<file path="src/rtl/l1_cache_pkg.sv">
// Shared definitions for the L1 cache controller: FSM encoding, default-geometry
// widths and address field extraction helpers.
package l1_cache_pkg;

    localparam int ADDR_W_DEF = 32;
    localparam int LINES_DEF  = 16;
    localparam int WPL_DEF    = 4;

    localparam int OFF_W = $clog2(WPL_DEF);
    localparam int IDX_W = $clog2(LINES_DEF);
    localparam int TAG_W = ADDR_W_DEF - OFF_W - IDX_W - 2;

    typedef enum logic [2:0] {
        IDLE,
        LOOKUP,
        REFILL_REQ,
        REFILL_WAIT,
        MEM_WRITE,
        RESP
    } state_t;

    // Helpers take the geometry as arguments so any parameterisation can share them.
    function automatic logic [63:0] addr_field(input logic [63:0] addr, input int lsb,
                                               input int width);
        logic [63:0] mask;
        mask = (width >= 64) ? '1 : ((64'd1 << width) - 64'd1);
        return (addr >> lsb) & mask;
    endfunction

    function automatic logic [63:0] word_off(input logic [63:0] addr, input int off_w);
        return addr_field(addr, 2, off_w);
    endfunction

    function automatic logic [63:0] line_idx(input logic [63:0] addr, input int off_w,
                                             input int idx_w);
        return addr_field(addr, 2 + off_w, idx_w);
    endfunction

    function automatic logic [63:0] line_tag(input logic [63:0] addr, input int off_w,
                                             input int idx_w);
        return addr >> (2 + off_w + idx_w);
    endfunction

endpackage

</file>
<file path="src/rtl/l1_cache_ctrl_line_store.sv">
// Line storage for the direct-mapped cache: per-line valid bit and tag plus a
// flat word array, read combinationally by index and written synchronously.
module l1_line_store
    import l1_cache_pkg::*;
#(
    parameter int DATA_W         = 32,
    parameter int LINES          = 16,
    parameter int WORDS_PER_LINE = 4,
    parameter int TAG_BITS       = 24
) (
    input  logic                              clk,
    input  logic                              rst_n,
    input  logic [$clog2(LINES)-1:0]          idx,
    input  logic [$clog2(WORDS_PER_LINE)-1:0] rd_off,
    output logic                              rd_valid,
    output logic [TAG_BITS-1:0]               rd_tag,
    output logic [DATA_W-1:0]                 rd_word,
    input  logic                              wr_en,
    input  logic [$clog2(WORDS_PER_LINE)-1:0] wr_off,
    input  logic [DATA_W-1:0]                 wr_data,
    input  logic                              set_en,
    input  logic [TAG_BITS-1:0]               set_tag,
    input  logic                              clr_en,
    input  logic                              flush_all
);

    logic [LINES-1:0]    valid_q;
    logic [TAG_BITS-1:0] tag_q  [LINES];
    logic [DATA_W-1:0]   data_q [LINES*WORDS_PER_LINE];

    always_ff @(posedge clk or negedge rst_n) begin
        if (!rst_n) begin
            valid_q <= '0;
        end else if (flush_all) begin
            valid_q <= '0;
        end else begin
            if (clr_en) valid_q[idx] <= 1'b0;
            if (set_en) valid_q[idx] <= 1'b1;
        end
    end

    always_ff @(posedge clk) begin
        if (wr_en)  data_q[{idx, wr_off}] <= wr_data;
        if (set_en) tag_q[idx] <= set_tag;
    end

    assign rd_valid = valid_q[idx];
    assign rd_tag   = tag_q[idx];
    assign rd_word  = data_q[{idx, rd_off}];

endmodule

</file>
<file path="src/rtl/l1_cache_ctrl.sv">
// Direct-mapped, write-through, no-write-allocate L1 cache controller that
// serialises core requests and refills lines word-by-word from memory.
module l1_cache_ctrl
    import l1_cache_pkg::*;
#(
    parameter int ADDR_W         = 32,
    parameter int DATA_W         = 32,
    parameter int LINES          = 16,
    parameter int WORDS_PER_LINE = 4
) (
    input  logic              clk,
    input  logic              rst_n,
    input  logic              req_valid,
    output logic              req_ready,
    input  logic              req_we,
    input  logic [ADDR_W-1:0] req_addr,
    input  logic [DATA_W-1:0] req_wdata,
    output logic              resp_valid,
    output logic [DATA_W-1:0] resp_rdata,
    input  logic              flush,
    output logic              mem_req_valid,
    input  logic              mem_req_ready,
    output logic              mem_we,
    output logic [ADDR_W-1:0] mem_addr,
    output logic [DATA_W-1:0] mem_wdata,
    input  logic              mem_resp_valid,
    input  logic [DATA_W-1:0] mem_rdata,
    output logic [15:0]       hit_cnt,
    output logic [15:0]       miss_cnt
);

    localparam int OFF_BITS = $clog2(WORDS_PER_LINE);
    localparam int IDX_BITS = $clog2(LINES);
    localparam int TAG_BITS = ADDR_W - OFF_BITS - IDX_BITS - 2;

    state_t                     state;
    logic                       req_we_q;
    logic [ADDR_W-1:0]          req_addr_q;
    logic [DATA_W-1:0]          req_wdata_q;
    logic [OFF_BITS-1:0]        cnt;
    logic [OFF_BITS-1:0]        cnt_inc;
    logic [OFF_BITS-1:0]        req_off;
    logic [IDX_BITS-1:0]        req_idx;
    logic [TAG_BITS-1:0]        req_tag;
    logic [ADDR_W-OFF_BITS-3:0] line_base;
    logic                       ls_valid;
    logic [TAG_BITS-1:0]        ls_tag;
    logic [DATA_W-1:0]          ls_word;
    logic                       hit;
    logic                       last_word;
    logic                       accept;

    assign req_ready = (state == IDLE) && !flush;
    assign accept    = req_valid && req_ready;

    assign req_off   = OFF_BITS'(word_off(64'(req_addr_q), OFF_BITS));
    assign req_idx   = IDX_BITS'(line_idx(64'(req_addr_q), OFF_BITS, IDX_BITS));
    assign req_tag   = TAG_BITS'(line_tag(64'(req_addr_q), OFF_BITS, IDX_BITS));
    assign line_base = req_addr_q[ADDR_W-1:OFF_BITS+2];
    assign cnt_inc   = cnt + OFF_BITS'(1);
    assign last_word = (cnt == OFF_BITS'(WORDS_PER_LINE - 1));
    assign hit       = ls_valid && (ls_tag == req_tag);

    l1_line_store #(
        .DATA_W         (DATA_W),
        .LINES          (LINES),
        .WORDS_PER_LINE (WORDS_PER_LINE),
        .TAG_BITS       (TAG_BITS)
    ) u_store (
        .clk       (clk),
        .rst_n     (rst_n),
        .idx       (req_idx),
        .rd_off    (req_off),
        .rd_valid  (ls_valid),
        .rd_tag    (ls_tag),
        .rd_word   (ls_word),
        .wr_en     ((state == LOOKUP && req_we_q && hit) ||
                    (state == REFILL_WAIT && mem_resp_valid)),
        .wr_off    ((state == REFILL_WAIT) ? cnt : req_off),
        .wr_data   ((state == REFILL_WAIT) ? mem_rdata : req_wdata_q),
        .set_en    (state == REFILL_WAIT && mem_resp_valid && last_word),
        .set_tag   (req_tag),
        .clr_en    (state == LOOKUP && !req_we_q && !hit),
        .flush_all (state == IDLE && flush)
    );

    // Request capture: data-only registers, loaded on the accept edge.
    always_ff @(posedge clk) begin
        if (accept) begin
            req_we_q    <= req_we;
            req_addr_q  <= req_addr;
            req_wdata_q <= req_wdata;
        end
    end

    // Control FSM with registered core- and memory-side outputs.
    always_ff @(posedge clk or negedge rst_n) begin
        if (!rst_n) begin
            state         <= IDLE;
            cnt           <= '0;
            resp_valid    <= 1'b0;
            resp_rdata    <= '0;
            mem_req_valid <= 1'b0;
            mem_we        <= 1'b0;
            mem_addr      <= '0;
            mem_wdata     <= '0;
            hit_cnt       <= '0;
            miss_cnt      <= '0;
        end else begin
            case (state)
                IDLE: begin
                    if (accept) state <= LOOKUP;
                end
                LOOKUP: begin
                    if (hit) hit_cnt  <= hit_cnt + 16'd1;
                    else     miss_cnt <= miss_cnt + 16'd1;
                    if (req_we_q) begin
                        mem_req_valid <= 1'b1;
                        mem_we        <= 1'b1;
                        mem_addr      <= {req_addr_q[ADDR_W-1:2], 2'b00};
                        mem_wdata     <= req_wdata_q;
                        state         <= MEM_WRITE;
                    end else if (hit) begin
                        resp_valid <= 1'b1;
                        resp_rdata <= ls_word;
                        state      <= RESP;
                    end else begin
                        cnt           <= '0;
                        mem_req_valid <= 1'b1;
                        mem_we        <= 1'b0;
                        mem_addr      <= {line_base, {OFF_BITS{1'b0}}, 2'b00};
                        state         <= REFILL_REQ;
                    end
                end
                REFILL_REQ: begin
                    if (mem_req_ready) begin
                        mem_req_valid <= 1'b0;
                        state         <= REFILL_WAIT;
                    end
                end
                REFILL_WAIT: begin
                    if (mem_resp_valid) begin
                        if (last_word) begin
                            // Earlier words already sit in the array; the last one is still in flight.
                            resp_valid <= 1'b1;
                            resp_rdata <= (cnt == req_off) ? mem_rdata : ls_word;
                            state      <= RESP;
                        end else begin
                            cnt           <= cnt_inc;
                            mem_req_valid <= 1'b1;
                            mem_addr      <= {line_base, cnt_inc, 2'b00};
                            state         <= REFILL_REQ;
                        end
                    end
                end
                MEM_WRITE: begin
                    if (mem_req_ready) begin
                        mem_req_valid <= 1'b0;
                        mem_we        <= 1'b0;
                        resp_valid    <= 1'b1;
                        resp_rdata    <= '0;
                        state         <= RESP;
                    end
                end
                RESP: begin
                    resp_valid <= 1'b0;
                    resp_rdata <= '0;
                    state      <= IDLE;
                end
                default: state <= IDLE;
            endcase
        end
    end

endmodule

</file>
<file path="config.mk">
export PLATFORM = ihp-sg13g2
export DESIGN_NAME = l1_cache_ctrl
export DESIGN_NICKNAME = d
export VERILOG_FILES = /design/src/rtl/l1_cache_pkg.sv /design/src/rtl/l1_cache_ctrl_line_store.sv /design/src/rtl/l1_cache_ctrl.sv
export SDC_FILE = /design/constraint.sdc
export NUM_CORES = 2
export LEC_CHECK = 0
export BUFFER_PORTS_ARGS = -buffer_cell sg13g2_buf_2
export CAP_MARGIN = 10
export CORE_MARGIN = 35
export CORE_UTILIZATION = 65
export DETAILED_ROUTE_END_ITERATION = 8
export HOLD_SLACK_MARGIN = 0.12
export PLACE_DENSITY = 0.86
export SYNTH_ARGS = -nofsm -noshare
export SYNTH_HDL_FRONTEND = slang
export SYNTH_HIERARCHICAL = 1
export SYNTH_SLANG_ARGS = --single-unit
export TNS_END_PERCENT = 100
</file>
<file path="constraint.sdc">
create_clock -name clk -period 9 [get_ports clk]
set_input_delay 0.45 -clock clk [delete_from_list [all_inputs] [get_ports clk]]
set_output_delay 0.45 -clock clk [all_outputs]
set_load 0.1 [all_outputs]
</file>
Word level (Yosys, flattened, before mapping)
Memories as Yosys holds them, arrays and structs flattened. A register that Yosys moved wholly into a read port is not among the register bits.
Index checks and enable logic that the tools add are counted.

cells by class
  reductions and logical operators = 30
  eq/ne operators = 19
  order comparisons = 2
  $add $sub $neg = 3
  bitwise gates (word level) = 4
  muxes and demuxes = 56

operator list
  cell                     count
  $mux W32                 11
  $pmux W32 S4             1
  $mux W16                 4
  $pmux W32 S2             1
  $add A16 B1 Y16 const B  2
  $eq A24 B24 Y1           1
  $mux W3                  7
  $mux W1                  18
  $ne A2 B2 Y1 const B     9
  $and A16 B16 Y16         1
  $not A16 Y16             1
  $or A16 B16 Y16          1
  $pmux W3 S5              1
  $logic_and A1 B1 Y1      11
  $mux W2                  5
  $reduce_and A5 Y1        2
  $reduce_and A4 Y1        2
  $eq A3 B2 Y1 const B     2
  $eq A3 B3 Y1 const B     2
  $mux W6                  1
  $reduce_and A2 Y1        3
  $reduce_and A6 Y1        1
  $lt A4 B5 Y1 const B     1
  $bmux W1 S4              1
  22 further kinds         25

word-level totals
  bits in writable memories = 2432
  register bits = 217
  memories kept = 2
  word-level logic and storage cells = 130
  input bits = 103

memories
  memory          depth  bits a word  rd ports  clocked after Yosys merged registers in  wr ports  RTL line                        text
  u_store.data_q  64     32           1         1                                        1         l1_cache_ctrl_line_store.sv:29  logic [DATA_W-1:0] data_q [LINES*WORDS_PER_LINE];
  u_store.tag_q   16     24           1         1                                        1         l1_cache_ctrl_line_store.sv:28  logic [TAG_BITS-1:0] tag_q [LINES];

Logic depth before layout (Yosys ltp)
  word-level depth = 11
  mapped depth = 21
  gate-level depth less buffers = 11

Modules after synthesis
The synthesis kept the hierarchy.

modules (own cells, without submodules)
  module         instances  area each (sq um)  cells an instance  seq. area each (sq um)
  l1_line_store  1          208175.8           7057               119924.6
  l1_cache_ctrl  1          16489.2            733                9650.8

Least setup slack after synthesis
No wires, ideal clock.

  path type = reg2reg
  start point = reg req_addr_q[4]
  end point = mem u_store.data_q[30][10]
  setup time = 0.122 ns
  arrival time = 2.766 ns
  buffers on the path = 9
  data required time = 8.878 ns
  stages on the path, launching flop included = 21
  period minus slack after synthesis = 2.888 ns
  path slack = 6.112 ns
  cells stage by stage = dfrbpq_1 -> buf_16 -> buf_8 -> buf_8 -> buf_2 -> mux4_1 -> mux4_1 -> xnor2_1 -> nand4_1 -> nor4_2 -> nand2_1 -> o21ai_1 -> buf_8 -> nor2b_2 -> buf_4 -> nand3_1 -> buf_4 -> nor2_2 -> buf_4 -> buf_8 -> mux2_1

between the ends
  cells in the longest elaborated chain, start to end = 7

ends and longest elaborated chain
  item                           RTL line                        text
  start, declared                l1_cache_ctrl.sv:38             logic [ADDR_W-1:0] req_addr_q;
  start signal, assigned         l1_cache_ctrl.sv:91             req_addr_q <= req_addr;
  $bmux W1 S4                    l1_cache_ctrl_line_store.sv:47  assign rd_valid = valid_q[idx];
  $mux W1 (implied by the code)  l1_cache_ctrl_line_store.sv:47
  $logic_and A1 B1 Y1            l1_cache_ctrl.sv:62             assign hit = ls_valid && (ls_tag == req_tag);
  $logic_and A1 B1 Y1            l1_cache_ctrl.sv:77             .wr_en ((state == LOOKUP && req_we_q && hit) ||
  $logic_or A1 B1 Y1             l1_cache_ctrl.sv:77
  $mux W1                        l1_cache_ctrl_line_store.sv:43  if (wr_en) data_q[{idx, wr_off}] <= wr_data;
  $mux W1 (implied by the code)  l1_cache_ctrl_line_store.sv:43
  end, declared                  l1_cache_ctrl_line_store.sv:29

Parallel ways exist; a longest one is shown, timed or not. The select of a mux whose other input is x is not followed.

Worst setup path in the final report
  start point = reg req_addr_q[4]
  end point = mem u_store.data_q[33][28]

Same word-level chain as after synthesis.

==> flow_metrics.env <==
export IMPL_drive_above_1_share=0.0643
export IMPL_period_needed_ns=6.90
export IMPL_hold_path_class="reg -> reg"
export IMPL_final_nets=11200
export IMPL_yosysSeqAreaShare=0.577
export IMPL_final_setup_skew_ns=0.0425
export IMPL_finalMaxSlewViolations=0
export IMPL_overflow=0
export IMPL_fin_crit_sh=0.767
export IMPL_violations="max-fanout violations"
export IMPL_track_usage=0.146
export IMPL_row_count=154
export IMPL_firstDrtPassIters=5
export IMPL_reg2reg_to="u_store/data_q[33][28]$_DFFE_PP_"
export IMPL_dieWidth_um=658
export IMPL_hold_violations=0
export IMPL_tightest_slew_ns=1.27
export IMPL_port_buffers=230
export IMPL_ant_nets=0
export IMPL_relSlewSlack=0.494
export IMPL_die_h_um=658
export IMPL_avgSynthCellArea_um2=28.8
export IMPL_netlist_area_mm2=0.225
export IMPL_clk_pin_slew_ns=0.03
export IMPL_cts_buffers=412
export IMPL_fmaxAchievable_mhz=145
export IMPL_critPathCapture="u_store/data_q[33][28]$_DFFE_PP_"
export IMPL_total_power_mw=43.8
export IMPL_syn_inst=7790
export IMPL_grt_pass1_vias=79600
export IMPL_cts_sinks=2645
export IMPL_start_kind="flip-flop"
export IMPL_ff2ff_path_depth=15
export IMPL_worst_path_max_fanout=8
export IMPL_synth_area_leaders="dfrbpq_1, mux2_1, mux4_1"
export IMPL_powerDensity_mw_per_mm2=168
export IMPL_core_region_area_mm2=0.342
export IMPL_grt_pass1_wl_mm=719
export IMPL_drtIter0Drc=5902
export IMPL_dieArea_mm2=0.433
export IMPL_endpoint_kind="flip-flop"
export IMPL_diodes=0
export IMPL_drv_fanout=1
export IMPL_regToRegStartpoint="req_addr_q[4]$_DFFE_PP_"
export IMPL_start_util=0.657
export IMPL_worst_ir_drop_vdd_mv=5.95
export IMPL_area_delta_synth_final_pct=16.0
export IMPL_critical_path_arrival_ns=7.24
export IMPL_hpwl_mm=364
export IMPL_gp_congestion=0.513
export IMPL_leakage_nw=7250
export IMPL_grt_max_degree=17
export IMPL_ioPinCount=235
export IMPL_vias=77300
export IMPL_synth_flop_cell="dfrbpq_1"
export IMPL_grt_antenna_before_repair=1
export IMPL_cts_root_buf="buf_16"
export IMPL_rsz0062_at_grt="false"
export IMPL_final_setup_tns_ns=0
export IMPL_avgRoutedWirePerCell_um=45.7
export IMPL_fillers=11300
export IMPL_synth_cell_types=38
export IMPL_crit_start="req_addr_q[4]$_DFFE_PP_"
export IMPL_status="finished with violations"
export IMPL_tap_cells=0
export IMPL_routed_via_density=6.92
export IMPL_drcViolationCount=0
export IMPL_setup_violations=0
export IMPL_yosysWarnings=4
export IMPL_clk_latency_ns=0.49
export IMPL_cts_htree_levels=6
export IMPL_synth_top_area_share=0.577
export IMPL_r2r_setup_slack_ns=2.10
export IMPL_tritoncts="done"
export IMPL_critical_path_required_ns=9.34
export IMPL_drv_cap=0
export IMPL_critPathKind="reg -> reg"
export IMPL_cts_buffer_depth=4
export IMPL_drt_wl_total_mm=511
export IMPL_yosys_register_bits=2645
export IMPL_postCtsSetupRepairBufs=0
export IMPL_post_synth_top_area_cell="dfrbpq_1"
[cell type report]
class | instances | area [um2] | share of cell area
Sequential cell | 2645 | 130000 | 0.497
Multi-Input combinational cell | 4205 | 81500 | 0.313
Clock buffer | 446 | 20200 | 0.0775
Tie cell | 2497 | 18100 | 0.0695
Timing Repair Buffer | 1369 | 11200 | 0.0429
Inverter | 16 | 99.8 | 0.000383
[cells by family after synthesis]
group           after synthesis  share of synthesized area
flops                      2645                      0.577
simple gates                508                     0.0195
xor+xnor                     59                    0.00381
buf+inv                     937                     0.0606
compound gates              336                     0.0155
mux                        3302                      0.324
other cells                   3                  0.0000969
[critical path, stage by stage (launching register included)]
cell,delay (ns)
dfrbpq_1,0.42
buf_1,0.38
buf_1,0.37
buf_1,0.38
mux4_1,0.31
mux4_1,0.21
xnor2_1,0.16
nand4_1,0.28
nor4_2,0.53
nand2_1,0.47
o21ai_1,0.68
nand3_1,0.53
nor2_1,0.98
buf_1,0.43
buf_1,0.35
mux2_1,0.23
[registers in the layout (all words and copies together) (netlist names)]
signal / count
mem_we: 1
miss_cnt: 16
u_store/tag_q: 384
state: 3
resp_valid: 1
hit_cnt: 16
u_store/data_q: 2048
req_we_q: 1
cnt: 2
req_addr_q: 30
req_wdata_q: 32
mem_wdata: 32
resp_rdata: 32
mem_req_valid: 1
u_store/valid_q: 16
mem_addr: 30
[repair_timing]
item,4_1_cts,5_1_grt
hold buffers,76,14
hold endpoints to repair,77,16
resized for setup,0,0
[cells in the final DEF (no fill, tap or decap), drive strengths merged, types with 17 or more instances in the layout]
master / n
nor2: 99
buf: 1725
a221oi: 17
nand3: 46
nand4: 35
dfrbpq: 2645
dlygate4sd3: 90
nand2: 197
tiehi: 2495
nor3: 17
a22oi: 178
o21ai: 66
xnor2: 45
and2: 33
nand2b: 22
mux4: 642
a21oi: 68
mux2: 2660
[synthesized netlist by cell type, drive strengths merged (17+ instances only)]
library cell / number
nor3: 17
nand3: 46
nor2: 99
o21ai: 66
nand2b: 22
xnor2: 45
and2: 33
nand2: 197
dfrbpq: 2645
a22oi: 178
mux4: 642
nand4: 35
a221oi: 17
buf: 921
mux2: 2660
a21oi: 68
[metrics by stage]
| stage | util | hold WS [ns] | area (um2) | std cells | setup WS [ns] |
|---|---|---|---|---|---|
| after floorplan | - | 0.276 | 243000 | 10300 | 6.11 |
| final | 0.762 | 0.282 | 261000 | 11200 | 2.10 |
| after global placement | 0.699 | 0.270 | 239000 | 10600 | 2.49 |
| after global routing | 0.762 | 0.134 | 261000 | 11200 | 1.92 |
| after CTS | 0.761 | 0.121 | 260000 | 11200 | 2.36 |
| after detailed placement | 0.699 | 0.268 | 239000 | 10600 | 2.41 |
[power by group]
group	internal, mW	switching [mW]
clock	7.20	3.66
sequential	20.2	1.28
combinational	5.71	5.71
[layer usage]
| layer | vias up | track usage | wire [um] |
|---|---|---|---|
| Metal4 | 214 | 0.0118 | 31700 |
| Metal1 | 35700 | - | - |
| Metal3 | 3295 | 0.226 | 218000 |
| Metal2 | 38100 | 0.354 | 258000 |
| Metal5 | - | 0.00281 | 3740 |
[worst min-delay path by stage]
stage                                       startpoint  cells past startpoint                           end  slack (ns)
final                         miss_cnt[15]$_DFFE_PN0P_                      1      miss_cnt[15]$_DFFE_PN0P_        0.28
after global placement         hit_cnt[15]$_DFFE_PN0P_                      1       hit_cnt[15]$_DFFE_PN0P_        0.27
after detailed placement      miss_cnt[15]$_DFFE_PN0P_                      1      miss_cnt[15]$_DFFE_PN0P_        0.27
after global routing                      mem_rdata[5]                      4     resp_rdata[5]$_DFFE_PN0P_        0.13
after floorplan           u_store/valid_q[1]$_DFF_PN0_                      2  u_store/valid_q[1]$_DFF_PN0_        0.28
after CTS                                mem_rdata[16]                      4    resp_rdata[16]$_DFFE_PN0P_        0.12
(Power assumes the default switching activity.)
